--- src/rtl/proc_feeder.sv ---
// Instruction sourcing unit: prefetches ROM words into a small FIFO and drives DIN in the processor's slot/imm cycles.
// Optional issued-instruction counter enabled by defining PROC_FEEDER_STATS_EN.
module proc_feeder #(
  parameter int ADDR_W = 5,
  parameter int DEPTH  = 4
) (
  input  logic              Clock,
  input  logic              Resetn,
  input  logic              Go,
  input  logic              Done,
  output logic [8:0]        DIN,
  output logic              Run,
  output logic              BadOp,
  output logic [ADDR_W-1:0] MemAddr,
  output logic              MemRd,
  input  logic [8:0]        MemData,
  output logic [15:0]       InstrCount
);

  localparam int PTR_W = (DEPTH > 1) ? $clog2(DEPTH) : 1;
  localparam int CNT_W = PTR_W + 1;
  localparam logic [2:0] OP_MVI = 3'b001;

  logic              first_q;
  logic              done_q;
  logic              imm_q;
  logic              inflight_q;
  logic [ADDR_W-1:0] pc_q;
  logic [8:0]        fifo_q [DEPTH];
  logic [PTR_W-1:0]  rd_ptr_q;
  logic [PTR_W-1:0]  wr_ptr_q;
  logic [CNT_W-1:0]  count_q;
  logic [CNT_W-1:0]  occupancy;
  logic              slot;
  logic              push;
  logic              pop;
  logic              imm_next;
  logic              fetch;
  logic [8:0]        head;
  logic [2:0]        head_op;

  assign slot      = first_q | done_q;
  assign head      = fifo_q[rd_ptr_q];
  assign head_op   = head[8:6];
  assign push      = inflight_q;
  // Reads still in flight are counted so the FIFO can never overflow.
  assign occupancy = count_q + CNT_W'(inflight_q);
  assign fetch     = Resetn & Go & (occupancy < CNT_W'(DEPTH));
  assign MemRd     = fetch;
  assign MemAddr   = pc_q;

  always_comb begin
    DIN      = '0;
    Run      = 1'b0;
    BadOp    = 1'b0;
    pop      = 1'b0;
    imm_next = 1'b0;
    if (imm_q) begin
      DIN = head;
      pop = 1'b1;
    end else if (slot && (count_q != '0)) begin
      if (head_op[2]) begin
        BadOp = 1'b1;
        pop   = 1'b1;
      end else if (Go && (head_op != OP_MVI)) begin
        DIN = head;
        Run = 1'b1;
        pop = 1'b1;
      end else if (Go && (count_q >= CNT_W'(2))) begin
        // mvi only leaves with its immediate already buffered behind it.
        DIN      = head;
        Run      = 1'b1;
        pop      = 1'b1;
        imm_next = 1'b1;
      end
    end
  end

  always_ff @(posedge Clock or negedge Resetn) begin
    if (!Resetn) begin
      first_q    <= 1'b1;
      done_q     <= 1'b0;
      imm_q      <= 1'b0;
      inflight_q <= 1'b0;
      pc_q       <= '0;
      rd_ptr_q   <= '0;
      wr_ptr_q   <= '0;
      count_q    <= '0;
    end else begin
      first_q    <= 1'b0;
      done_q     <= Done;
      imm_q      <= imm_next;
      inflight_q <= fetch;
      if (fetch) pc_q <= pc_q + ADDR_W'(1);
      if (push) wr_ptr_q <= wr_ptr_q + PTR_W'(1);
      if (pop) rd_ptr_q <= rd_ptr_q + PTR_W'(1);
      case ({push, pop})
        2'b10:   count_q <= count_q + CNT_W'(1);
        2'b01:   count_q <= count_q - CNT_W'(1);
        default: count_q <= count_q;
      endcase
    end
  end

  always_ff @(posedge Clock) begin
    if (push) fifo_q[wr_ptr_q] <= MemData;
  end

`ifdef PROC_FEEDER_STATS_EN
  always_ff @(posedge Clock or negedge Resetn) begin
    if (!Resetn) begin
      InstrCount <= '0;
    end else if (Run && (InstrCount != 16'hFFFF)) begin
      InstrCount <= InstrCount + 16'd1;
    end
  end
`else
  assign InstrCount = '0;
`endif

endmodule

--- config.mk ---
export PLATFORM = ihp-sg13g2
export DESIGN_NAME = proc_feeder
export DESIGN_NICKNAME = d
export VERILOG_FILES = /design/src/rtl/proc_feeder.sv
export SDC_FILE = /design/constraint.sdc
export NUM_CORES = 1
export LEC_CHECK = 0
export BUFFER_PORTS_ARGS = -buffer_cell sg13g2_buf_2
export CORE_ASPECT_RATIO = 1.4
export CORE_MARGIN = 20
export CORE_UTILIZATION = 35
export CTS_CLUSTER_SIZE = 6
export DETAILED_ROUTE_END_ITERATION = 10
export PLACE_DENSITY = 0.58
export SETUP_SLACK_MARGIN = 0.15
export SYNTH_ARGS = -nofsm -noshare
export SYNTH_HDL_FRONTEND = slang
export SYNTH_SLANG_ARGS = --single-unit
--- constraint.sdc ---
create_clock -name Clock -period 2.6 [get_ports Clock]
set_input_delay 0.13 -clock Clock [delete_from_list [all_inputs] [get_ports Clock]]
set_output_delay 0.13 -clock Clock [all_outputs]
set_load 0.02 [all_outputs]
==> run summary, run 1 <==
Across the VDD grid, the largest voltage drop is 0.00448 V. The worst slew margin relative to its limit was 0.783. The share of cells above drive strength 1 came out at 0.150. The first detailed-routing pass ran for 4 iterations. Derived from the worst setup path, the maximum achievable clock frequency is 533 MHz. In this run the worst path has a maximum fanout of 8. At the end of the flow, the number of nets in the layout was 298.

At the worst endpoint, the required time is 2.47 ns. The tools report the H-tree level count as 3. In this run the worst setup path terminates at DIN[3].

The mapped netlist covers 4580 um^2. The finished layout cell area came out at 5260 um^2. Clock skew on the completed layout was measured at 0.00513 ns. The layout has 781 filler cells.

Max-cap violations in this run came to 0. Clock-pin slew was measured on the worst setup and hold paths at 0.05 ns. Global routing finished with a remaining overflow of 0.

CTS saw 52 sinks. Dividing the detail-routed wire length by the instance count gives 27.2 um. The placement row count was 35; the average cell area after synthesis was 22.0 um^2. The setup TNS was 0 ns. Share of Yosys cell area claimed by the top area cell type: 0.556. For the global-route total usage across every layer, the log shows 0.0473. The area growth from synthesis to layout works out to 14.9%. For this block, the initial DRC count from the detailed router was 59.

The max-fanout violation count was 0. The worst setup path is captured at a primary output. Most repeated cell in the gate-level netlist after synthesis: sg13g2_dfrbpq_1.

Walking the worst path, the cells encountered are buf_1 > nor2b_1 > a21oi_2 > a22oi_1 > a21oi_1 > nor2b_1 > buf_2. The number of remaining DRC errors was 0. The area used by multi-input combinational logic was 1810 um^2; the starting utilization of the core area was 0.359. The setup check on the worst reg-to-reg path leaves a slack of 0.96 ns.

The setup violation total in the final timing report is 0, and the post-CTS setup buffer count is 0. In this run the tool buffered the top-level ports with 29 buffer cells. The tools report the reg-to-reg startpoint as rd_ptr_q[0]. Summed over all instances, the cell type with the most area after synthesis is sg13g2_dfrbpq_1.

After synthesis the netlist holds a flip-flop and latch count of 52. The flow ran to the end, and the final reports show no timing, DRC or antenna violations. The logs give 3.35 mm for the length of routed Metal3 wiring and 0.0782 ns for the final worst hold slack. Class of the most critical hold timing path: in -> async.

The clock latency on the worst-skew pair was 0.23 ns. The floorplan step set the die height to 175 um. The commonest cells after synthesis are sg13g2_dfrbpq_1 (52), sg13g2_mux2_1 (37), sg13g2_buf_1 (22), sg13g2_nor2b_1 (13), sg13g2_xnor2_1 (8). The endpoint of the worst register-to-register path is rd_ptr_q[0]. Summing internal, switching and leakage power gives 3.06 mW. The first-pass GRT wire length is 12.2 mm. Synthesis produced a netlist whose cell count is 208. For the number of max-slew violations in the final report, the log shows 0. Setup repair after global routing left no endpoint under its margin. The worst endpoint data arrival time was 1.75 ns; the number of warnings issued by yosys was 1. For this run, the leading register cell type out of synthesis is sg13g2_dfrbpq_1. The maximum number of pins on one net before global-route repair is 9. The finished layout holds 287 standard cells, fillers aside. CTS placed an instance of sg13g2_buf_4 at the clock tree root.

The antenna diode count is 0. Across the whole layout, storage elements account for 2550 um^2. The final count of hold timing violations was 0; the highest cell delay on the worst timing path was 0.35 ns. The total clock buffers created by CTS is 9, and the placeable core area is 12800 um^2. The number of gates resized after CTS was 0.

The die covers 24000 um^2. The number of nets still failing antenna checks after routing is 0, and the wire length on Metal2 is 4.32 mm. Summed over all cells, the static leakage comes to 492 nW. The worst path in the final design needs a cycle of 1.88 ns, including I/O delays and setup. The half-perimeter wire length of the detailed placement result is 6.08 mm. The initial antenna violation count is 0. STA classifies the critical path startpoint as a flop.

Final wirelength: 7.80 mm. Summing over every cut layer, the via total after detailed routing is 1615. TritonCTS built the clock tree.

Tap insertion was completed with 0 tapcells. In this design, the critical path's most frequently occurring cell is sg13g2_nor2b_1. Once placement completed, the tool counted placed cells totaling 273. The placed instances occupy a cell area of 5090 um^2.

Sorting the synthesized cells by area gives the leading types as sg13g2_dfrbpq_1 (56%), sg13g2_mux2_1 (15%), sg13g2_mux4_1 (5.8%). Dividing total power by cell area gives a power density of 581 nW/um^2. Counting cells, the worst reg-to-reg path comes to 6.

The largest individual stage delay along the critical path comes from the cell sg13g2_a21oi_1. The netlist uses 33 different library cells. For the pin with the worst max-slew slack, the measured transition is 0.545 ns. The post-cts hold buffer count was 1. The longest clock path from root to sink contains 2 buffers.

Horizontal die dimension: 137 um. The startpoint-to-endpoint class of the critical path was reg -> out. The congestion estimate from routability-driven global placement came to 0.488.

The portion of the post-synthesis area used by sequential elements is 0.556. Using the TritonRoute via totals, the vias-per-cell ratio works out to 5.63. The I/O pin total is 46, and the detailed-routed wire length on Metal4 is 130 um. The run gives 1740 as the via count of the first global-routing pass.

In this run the worst setup path begins at rd_ptr_q[1]. The final critical-path share of the clock period works out to 0.722.
-- flip-flops by register name, indices dropped and copies added, names as in the netlist --
| register | flops |
|---|---|
| MemAddr | 5 |
| count_q | 3 |
| done_q | 1 |
| fifo_q | 36 |
| first_q | 1 |
| imm_q | 1 |
| inflight_q | 1 |
| rd_ptr_q | 2 |
| wr_ptr_q | 2 |
-- area by class of cell --
cell class	count	area share
sequential	52	0.484
multi-input combinational	126	0.344
tie	53	0.0731
timing repair buffer	39	0.0655
clock buffer	9	0.0248
clock inverter	4	0.00414
inverter	4	0.00414
-- per-stage QoR --
step	utilization	setup WS [ns]
floorplan	-	1.42
global route	0.412	0.544
finish	0.412	0.722
global placement	0.399	0.981
CTS	0.412	0.690
detailed placement	0.399	0.967
-- how the worst min path moves through the flow --
stage,startpoint,end,slack (ns),cells past startpoint
4_1_cts,Resetn,imm_q,0.06,1
6_report,Resetn,imm_q,0.08,1
5_1_grt,Resetn,imm_q,0.05,1
2_1_floorplan,Done,done_q,0.16,0
3_3_place_gp,Done,done_q,0.22,1
3_5_place_dp,Done,done_q,0.22,1
-- cells in the final DEF, fill, tap and decap left out, types with 7 or more instances in the layout --
| cell | n |
|---|---|
| sg13g2_tielo | 16 |
| sg13g2_inv_1 | 8 |
| sg13g2_buf_4 | 9 |
| sg13g2_nor2b_1 | 13 |
| sg13g2_buf_1 | 9 |
| sg13g2_tiehi | 37 |
| sg13g2_dfrbpq_1 | 52 |
| sg13g2_buf_2 | 29 |
| sg13g2_xnor2_1 | 8 |
| sg13g2_mux4_1 | 7 |
| sg13g2_o21ai_1 | 7 |
| sg13g2_mux2_1 | 37 |
-- critical path, delay by kind of cell (launching register included) --
kind / cells / cell delay [ns]
DFF: 1 / 0.28
buffers and inverters: 2 / 0.43
AOI/OAI and AO/OA: 3 / 0.60
and+or+nand+nor: 2 / 0.20
-- power by group --
group	internal, mW	switching, mW	total, mW
clock network	0.132	0.173	0.305
logic	0.558	0.420	0.977
registers	1.59	0.182	1.77
total	2.28	0.774	3.06
-- layer usage --
layer   track usage  vias to the layer above  share of wire
Metal1            -                      870              -
Metal2        0.121                      730           0.55
Metal3       0.0730                       15           0.43
Metal4            0                        0          0.017
Metal5            0                        -              0
-- cell families (layout without fill, tap and decap cells) --
| family | after synthesis | after routing | synth area share |
|---|---|---|---|
| XOR/XNOR | 11 | 11 | 0.0349 |
| AO/OA/AOI/OAI | 14 | 14 | 0.0329 |
| multiplexers | 46 | 46 | 0.214 |
| other | 2 | 53 | 0.00317 |
| flip-flops | 52 | 52 | 0.556 |
| AND/OR/NAND/NOR | 55 | 55 | 0.115 |
| buffers and inverters | 28 | 56 | 0.0448 |
(Power assumes the default switching activity.)
==> run 2: changes to the inputs <==
--- a/config.mk
+++ b/config.mk
@@ -5,13 +5,14 @@
 export SDC_FILE = /design/constraint.sdc
 export NUM_CORES = 1
 export LEC_CHECK = 0
+export ABC_AREA = 1
 export BUFFER_PORTS_ARGS = -buffer_cell sg13g2_buf_2
 export CORE_ASPECT_RATIO = 1.4
 export CORE_MARGIN = 20
 export CORE_UTILIZATION = 35
 export CTS_CLUSTER_SIZE = 6
 export DETAILED_ROUTE_END_ITERATION = 10
-export PLACE_DENSITY = 0.58
+export PLACE_DENSITY = 0.6
 export SETUP_SLACK_MARGIN = 0.15
 export SYNTH_ARGS = -nofsm -noshare
 export SYNTH_HDL_FRONTEND = slang
==> constraint.sdc (replaced) <==
create_clock -name Clock -period 1.55 [get_ports Clock]
set_input_delay 0.0775 -clock Clock [delete_from_list [all_inputs] [get_ports Clock]]
set_output_delay 0.0775 -clock Clock [all_outputs]
set_load 0.02 [all_outputs]
==> run 2 against run 1 <==
Against the previous run:
- sequential cell count unchanged
- final area rose by 5.6%
- clock skew rose by 0.0013 ns
- sequential share of layout area down 2.5 points
- die area fell by 1.8%
- combinational power rose by 97%
- synthesized cell count increased by 31%
- power up 76%
- largest cell class unchanged
==> run summary, run 2 <==
The tools report the H-tree level count as 3 (unchanged). For the final weighted congestion in routability-driven placement, the log shows 0.490 (was 0.488). The clock period minus final worst setup slack was 1.44 ns; the total via count in the routed design was 1996 (was 1615). Leading cell type in the layout, fill and taps excluded: sg13g2_dfrbpq_1 (unchanged). The final count of hold timing violations was 0 (unchanged). Setup repair after global routing could not meet its margin everywhere.

The post-layout worst setup margin was 0.115 ns (was 0.722 ns). The tools report the total clock buffers created by CTS as 9 (unchanged). The clock input transition at the sequential cells of the worst setup and hold paths is 0.05 ns (about the same), and the global-route total usage across every layer is 0.0509 (was 0.0473).

The detail-routed net length per standard cell works out to 22.0 um (was 27.2 um). The endpoint type of the worst setup path was a primary output (unchanged). The run gives 46 (unchanged) as the I/O pin total.

The run gives 0 (unchanged) as the inserted tap cell count. The number of nets still failing antenna checks after routing is 0 (unchanged). The logs give 58 (was 59) for the starting DRC count in detailed routing and 0 (unchanged) for the remaining global-route overflow.

Number of max-slew violations in the final report: 0 (unchanged). Via count of the first global-routing pass: 2057 (was 1740). The tools report the number of optimization iterations in the first detailed-route pass as 4 (unchanged). The run gives 273 (was 208) as the cell count after synthesis. Maximum VDD drop: 0.00823 V (was 0.00448 V). The deepest clock path buffer count was 2 (unchanged); the vertical extent of the die was 174 um (was 175 um). For the initial antenna violation count, the log shows 0 (unchanged). The count of port buffers added during placement is 29 (unchanged). The flow ran to the end, and the final reports show no timing, DRC or antenna violations. The starting utilization of the core area was 0.366 (was 0.359); the required time of the worst setup path was 1.47 ns (was 2.47 ns). The tools report the element type at the critical path start as a flop (unchanged). The horizontal die dimension was 135 um (was 137 um); the setup violation total in the final timing report was 0 (unchanged). The tools report the first-pass GRT wire length as 13.1 mm (was 12.2 mm). Count of unique library cells instantiated by Yosys: 26 (was 33). The instance count after placement with tap cells included was 346 (was 273). The pre-CTS worst setup slack was 0.0870 ns (was 0.967 ns). Cell types occupying the most area after synthesis: sg13g2_dfrbpq_1 (57%), sg13g2_nand2_1 (8.4%), sg13g2_o21ai_1 (8.1%) (was sg13g2_dfrbpq_1 (56%), sg13g2_mux2_1 (15%), sg13g2_mux4_1 (5.8%)). Most used cells in the layout excluding fill and tap cells: sg13g2_dfrbpq_1 (50), sg13g2_nand2_1 (48), sg13g2_o21ai_1 (40) (was sg13g2_dfrbpq_1 (52), sg13g2_mux2_1 (37), sg13g2_tiehi (37)).

The run gives 0 (unchanged) as the reported max-cap violation count. The worst slew margin relative to its limit is 0.864 (was 0.783). The actual slew at the worst max-slew pin works out to 0.340 ns (was 0.545 ns). The tools report the cell at the root of the clock tree as sg13g2_buf_4 (unchanged).

Based on the critical path, the design can be clocked at up to 697 MHz. The share of Yosys cell area claimed by the top area cell type is 0.570 (was 0.556), and the post-detailed-route via-to-cell ratio is 5.24 (was 5.63). TritonCTS built the clock tree. The maximum number of pins on one net before global-route repair came out at 9 (unchanged). The area growth from synthesis to layout came out at 24.4% (was 14.9%). For the die area, the log shows 23500 um^2 (was 24000 um^2).

The tools report the clock net sink count as 52 (unchanged). Primary flip-flop cell chosen by synthesis mapping: sg13g2_dfrbpq_1 (unchanged). For the half-perimeter wire length of the detailed placement result, the log shows 6.02 mm (was 6.08 mm). The flip-flop count of the largest register, all copies and words added is 36 (unchanged), and the placeable core area is 12200 um^2 (was 12800 um^2). The tools report the portion of the post-synthesis area used by sequential elements as 0.570 (was 0.556). Register containing the most flip-flops in the final layout: fifo_q (unchanged).

The cell accounting for the most synthesized area was sg13g2_dfrbpq_1 (unchanged). The run gives 0.00647 ns (was 0.00513 ns) as the setup clock skew after layout. The largest fanout on the critical path is 7 (was 8), and the number of warnings issued by yosys is 1 (unchanged). The non-filler instance count after layout was 381 (was 287); the number of remaining DRC errors was 0 (unchanged). The final wirelength is 8.37 mm (was 7.80 mm).

The final critical-path share of the clock period was 0.926. The placement row count came out at 34 (was 35). The clock latency on the worst-skew pair was 0.24 ns (was 0.23 ns). The class of the most critical hold timing path is in -> async (unchanged). Average cell area after synthesis: 16.4 um^2 (was 22.0 um^2).

Leading cell types by count after synthesis: sg13g2_dfrbpq_1 (52), sg13g2_nand2_1 (52), sg13g2_o21ai_1 (40), sg13g2_buf_1 (22), sg13g2_inv_1 (22) (was sg13g2_dfrbpq_1 (52), sg13g2_mux2_1 (37), sg13g2_buf_1 (22), sg13g2_nor2b_1 (13), sg13g2_xnor2_1 (8)). The logs give 0 (unchanged) for the max-fanout violation count and 1.36 ns (was 1.75 ns) for the worst endpoint data arrival time. The share of cells above drive strength 1 was 0.210 (was 0.150).

The final worst hold slack is 0.0607 ns (was 0.0782 ns). The static leakage was 440 nW (was 492 nW). The antenna diode count came out at 0 (unchanged). The power per unit of standard cell area was 968 nW/um^2 (was 581 nW/um^2); the final layout net count was 392 (was 298).

Startpoint-to-endpoint class of the critical path: reg -> out (unchanged). The count of state elements after synthesis is 52 (unchanged), and the post-synth design cell area is 4470 um^2 (was 4580 um^2).
## run 2: cell count changes after synthesis, moves of 11 or more
cell            before  now
sg13g2_inv_1         4   22
sg13g2_mux2_1       37    0
sg13g2_a22oi_1       1   13
sg13g2_nor2b_1      13    2
sg13g2_nand2_1       5   52
sg13g2_o21ai_1       7   40
## run 2: path summary, 6_finish.rpt
kind | from | to | slack, ns | cells after the start
min reg2reg | MemAddr[4] | MemAddr[4] | 0.28 | 1
min in group Clock | MemData[6] | fifo_q[1][6] | 0.07 | 3
max reg2reg | rd_ptr_q[0] | count_q[0] | 0.14 | 13
min | Resetn | rd_ptr_q[0] | 0.06 | 1
max in group asynchronous | Resetn | MemAddr[3] | 0.99 | 3
max | rd_ptr_q[0] | DIN[2] | 0.11 | 11
## run 2: routing by layer
| metal | vias to the layer above | global-route usage | wire length [um] |
|---|---|---|---|
| Metal5 | - | 0 | 0 |
| Metal3 | 22 | 0.0773 | 3570 |
| Metal2 | 887 | 0.132 | 4690 |
| Metal4 | 0 | 0 | 103 |
| Metal1 | 1087 | - | - |
## run 2: area by class of cell
cell class,count,area [um^2]
Multi-Input combinational cell,172,1630
Inverter,24,151
Clock buffer,9,131
Sequential cell,52,2550
Fill cell,760,6660
Timing Repair Buffer,67,686
Clock inverter,4,21.8
Tie cell,53,385
## run 2: power by group
part	switching (mW)	internal [mW]
sequential	0.259	2.68
combinational	1.04	0.882
clock	0.295	0.222
## run 2: kinds of logic (layout without fill, tap and decap cells)
| kind of cell | after synthesis | count (layout) | share of synthesized area |
|---|---|---|---|
| simple gates | 101 | 101 | 0.190 |
| compound gates | 64 | 64 | 0.135 |
| flops | 52 | 52 | 0.570 |
| buf+inv | 47 | 104 | 0.0784 |
| xor+xnor | 7 | 7 | 0.0227 |
| other cells | 2 | 53 | 0.00325 |
## run 2: through the flow
step	power (mW)	instance area, um^2	utilization	setup TNS, ns
after floorplan	3.97	4840	-	0
after global placement	4.38	5020	0.411	0
final	5.38	5560	0.455	0
after detailed placement	4.41	5020	0.411	0
after CTS	5.34	5520	0.452	0
after global routing	5.70	5560	0.455	-0.0571
## run 2: critical path, cell delays in order, from the launching register on
cell	delay (ns)
sg13g2_dfrbpq_2	0.21
sg13g2_buf_8	0.09
sg13g2_nor3_1	0.13
sg13g2_nor2_2	0.06
sg13g2_nand2_2	0.04
sg13g2_nand3_1	0.13
sg13g2_nand2_2	0.06
sg13g2_nand2_2	0.06
sg13g2_a21oi_2	0.09
sg13g2_buf_8	0.11
sg13g2_a21oi_2	0.04
sg13g2_buf_8	0.09
## run 2: repair_timing
action / 4_1_cts / 5_1_grt
setup buffers: 18 / 3
endpoints found under the setup margin: 12 / 12
hold buffers: 1 / 0
pin swaps: 8 / 2
endpoints found under the hold margin: 1 / 0
gates resized for setup: 28 / 4
==> run 3: changes to the inputs <==
--- a/config.mk
+++ b/config.mk
@@ -7,13 +7,14 @@
 export LEC_CHECK = 0
 export ABC_AREA = 1
 export BUFFER_PORTS_ARGS = -buffer_cell sg13g2_buf_2
-export CORE_ASPECT_RATIO = 1.4
+export CORE_ASPECT_RATIO = 0.6
 export CORE_MARGIN = 20
 export CORE_UTILIZATION = 35
 export CTS_CLUSTER_SIZE = 6
 export DETAILED_ROUTE_END_ITERATION = 10
 export PLACE_DENSITY = 0.6
 export SETUP_SLACK_MARGIN = 0.15
+export SLEW_MARGIN = 20
 export SYNTH_ARGS = -nofsm -noshare
 export SYNTH_HDL_FRONTEND = slang
 export SYNTH_SLANG_ARGS = --single-unit
==> run 3 against run 2 <==
Against the previous run:
- power rose by 2.7%
- count of clock-buffer cells in the layout did not move
- sequential share of layout area rose by 0.33 points
- core utilization rose by 0.12 points
- routed wire length rose by 1.5%
- clock power rose by 48%
- first-iteration DRC count rose by 33%
- cell count fell by 2.6%
- die area rose by 0.72%
- fmax rose by 4.0%
- critical path depth rose by 1
- worst hold slack improved by 0.066 ns
- critical path type unchanged
- highest routed layer unchanged
==> run summary, run 3 (synthesized netlist as in run 2, its figures left out) <==
The flow ran to the end, and the final reports show no timing, DRC or antenna violations. Half-perimeter wire length of the detailed placement result: 6.34 mm (was 6.02 mm). The cell at the root of the clock tree is sg13g2_buf_8 (was sg13g2_buf_4). The clock input transition at the sequential cells of the worst setup and hold paths was 0.03 ns (was 0.05 ns); the detailed-routed wire length on Metal4 was 100 um (was 103 um).

The run gives 12100 um^2 (was 12200 um^2) as the placeable core area. For the final layout net count, the log shows 382 (was 392). TritonCTS built the clock tree. The register containing the most flip-flops in the final layout was fifo_q (unchanged). The run gives 0.00662 V (was 0.00823 V) as the maximum VDD drop.

For the total clock buffers created by CTS, the log shows 9 (unchanged). The logs give 0 (unchanged) for the max-fanout violation count and 0 ns (unchanged) for the setup TNS. The run gives 1976 (was 1996) as the total via count in the routed design. The worst-case reg-to-reg path depth was 13 (unchanged). The run gives 1.30 ns (was 1.36 ns) as the worst endpoint data arrival time. The final critical-path share of the clock period works out to 0.891 (was 0.926).

The antenna diode count was 0 (unchanged); the clock latency on the worst-skew pair was 0.18 ns (was 0.24 ns). The power per unit of standard cell area works out to 1000 nW/um^2 (was 968 nW/um^2). The starting DRC count in detailed routing is 77 (was 58).

The count of port buffers added during placement came out at 29 (unchanged). The startpoint-to-endpoint class of the critical path was reg -> out (unchanged). For the number of optimization iterations in the first detailed-route pass, the log shows 4 (unchanged).

Setup repair after global routing could not meet its margin everywhere. The flip-flop count of the largest register, all copies and words added came out at 36 (unchanged). The static leakage was 438 nW (was 440 nW). The total placed instance area is 5020 um^2 (about the same). The leading cell type in the layout, fill and taps excluded was sg13g2_dfrbpq_1 (unchanged). Upper clock frequency limit: 724 MHz (was 697 MHz). The endpoint type of the worst setup path is a primary output (unchanged). The H-tree level count was 3 (unchanged); the number of remaining DRC errors was 0 (unchanged).

The tools report the reported max-cap violation count as 0 (unchanged). The first-pass GRT wire length was 12.5 mm (was 13.1 mm). The share of cells above drive strength 1 was 0.197 (was 0.210); the starting utilization of the core area was 0.369 (was 0.366). The number of max-slew violations in the final report is 0 (unchanged), and the final count of hold timing violations is 0 (unchanged). The logs give 0 (unchanged) for the initial antenna violation count and 0.00239 ns (was 0.00647 ns) for the setup clock skew after layout. The required time of the worst setup path was 1.47 ns (about the same); the clock period minus final worst setup slack was 1.38 ns (was 1.44 ns). The tools report the length of routed Metal3 wiring as 4.46 mm (was 3.57 mm).

The worst slew margin relative to its limit was 0.869 (was 0.864); the I/O pin total was 46 (unchanged). The placement row count is 22 (was 34), and the post-layout worst setup margin is 0.169 ns (was 0.115 ns). The total of fill cells in the finished design was 750 (was 760); the finished layout cell area was 5520 um^2 (was 5560 um^2). The wire length on Metal2 was 3.93 mm (was 4.69 mm). The post-detailed-route via-to-cell ratio came out at 5.33 (was 5.24). The largest fanout on the critical path is 7 (unchanged), and the number of nets still failing antenna checks after routing is 0 (unchanged). Deepest clock path buffer count: 2 (unchanged). Most used cells in the layout excluding fill and tap cells: sg13g2_dfrbpq_1 (50), sg13g2_nand2_1 (47), sg13g2_o21ai_1 (40) (was sg13g2_dfrbpq_1 (50), sg13g2_nand2_1 (48), sg13g2_o21ai_1 (40)). The logs give 0.522 (was 0.490) for the final weighted congestion in routability-driven placement and 52 (unchanged) for the clock net sink count.

The overall power is 5.52 mW (was 5.38 mW). The final wirelength was 8.50 mm (was 8.37 mm). The run gives 23700 um^2 (was 23500 um^2) as the die area. The area growth from synthesis to layout was 23.5% (was 24.4%); the global-route total usage across every layer was 0.0479 (was 0.0509). The run gives 0 (unchanged) as the inserted tap cell count. The detail-routed net length per standard cell is 22.9 um (was 22.0 um). The remaining global-route overflow is 0 (unchanged). The pre-CTS worst setup slack is 0.0972 ns (was 0.0870 ns). The tools report the element type at the critical path start as a flop (unchanged). The class of the most critical hold timing path was in -> async (unchanged). The actual slew at the worst max-slew pin is 0.330 ns (was 0.340 ns), and the vertical extent of the die is 128 um (was 174 um). The via count of the first global-routing pass is 2095 (was 2057). The horizontal die dimension was 186 um (was 135 um). The setup violation total in the final timing report is 0 (unchanged). The run gives 9 (unchanged) as the maximum number of pins on one net before global-route repair.
[run 3: metal layers]
layer	GRT usage	up-vias	share of wire
Metal1	-	1065	-
Metal2	0.0937	886	0.46
Metal3	0.0968	25	0.53
Metal4	0	0	0.012
Metal5	0	-	0
[run 3: report_power, final]
part	internal [mW]	total [mW]	switching, mW
registers	2.69	2.96	0.271
clock network	0.435	0.769	0.334
logic	0.790	1.79	1.00
[run 3: final cells by class]
type,instances,area [um^2],share of cell area
clock inverter,4,21.8,0.00395
sequential,52,2550,0.462
multi-input combinational,172,1620,0.293
timing repair buffer,57,581,0.105
inverter,24,149,0.0270
clock buffer,9,212,0.0385
tie,53,385,0.0697
[run 3: worst paths after layout]
kind / start / end / slack, ns
max: rd_ptr_q[0] / DIN[3] / 0.17
min: Resetn / rd_ptr_q[1] / 0.13
max reg2reg: rd_ptr_q[0] / count_q[0] / 0.17
min reg2reg: MemAddr[4] / MemAddr[4] / 0.28
max in group asynchronous: Resetn / MemAddr[2] / 0.95
min in group Clock: MemData[0] / fifo_q[0][0] / 0.14
[run 3: per-stage QoR]
step                hold WS (ns)  cells   util
global route               0.121    371  0.456
global placement           0.174    346  0.415
CTS                        0.123    361  0.439
floorplan                  0.110    324      -
finish                     0.127    371  0.456
detailed placement         0.175    346  0.415
[run 3: critical path, cell delays in order (launching register included)]
cell and delay, ns:
sg13g2_dfrbpq_2 0.22, sg13g2_buf_8 0.10, sg13g2_inv_8 0.03, sg13g2_nand2_2 0.02, sg13g2_nand3_1 0.08, sg13g2_nand2_2 0.06
sg13g2_nand3_1 0.13, sg13g2_nand2_2 0.07, sg13g2_nand2_2 0.06, sg13g2_a21oi_2 0.09, sg13g2_buf_8 0.10, sg13g2_a21oi_2 0.03
sg13g2_buf_2 0.11
[run 3: timing repair]
item                       CTS  global route
hold buffers                 1             0
setup endpoints to repair   10            10
pin swaps                    1             5
setup buffers                1            10
hold endpoints to repair     1             0
resized for setup            8            17
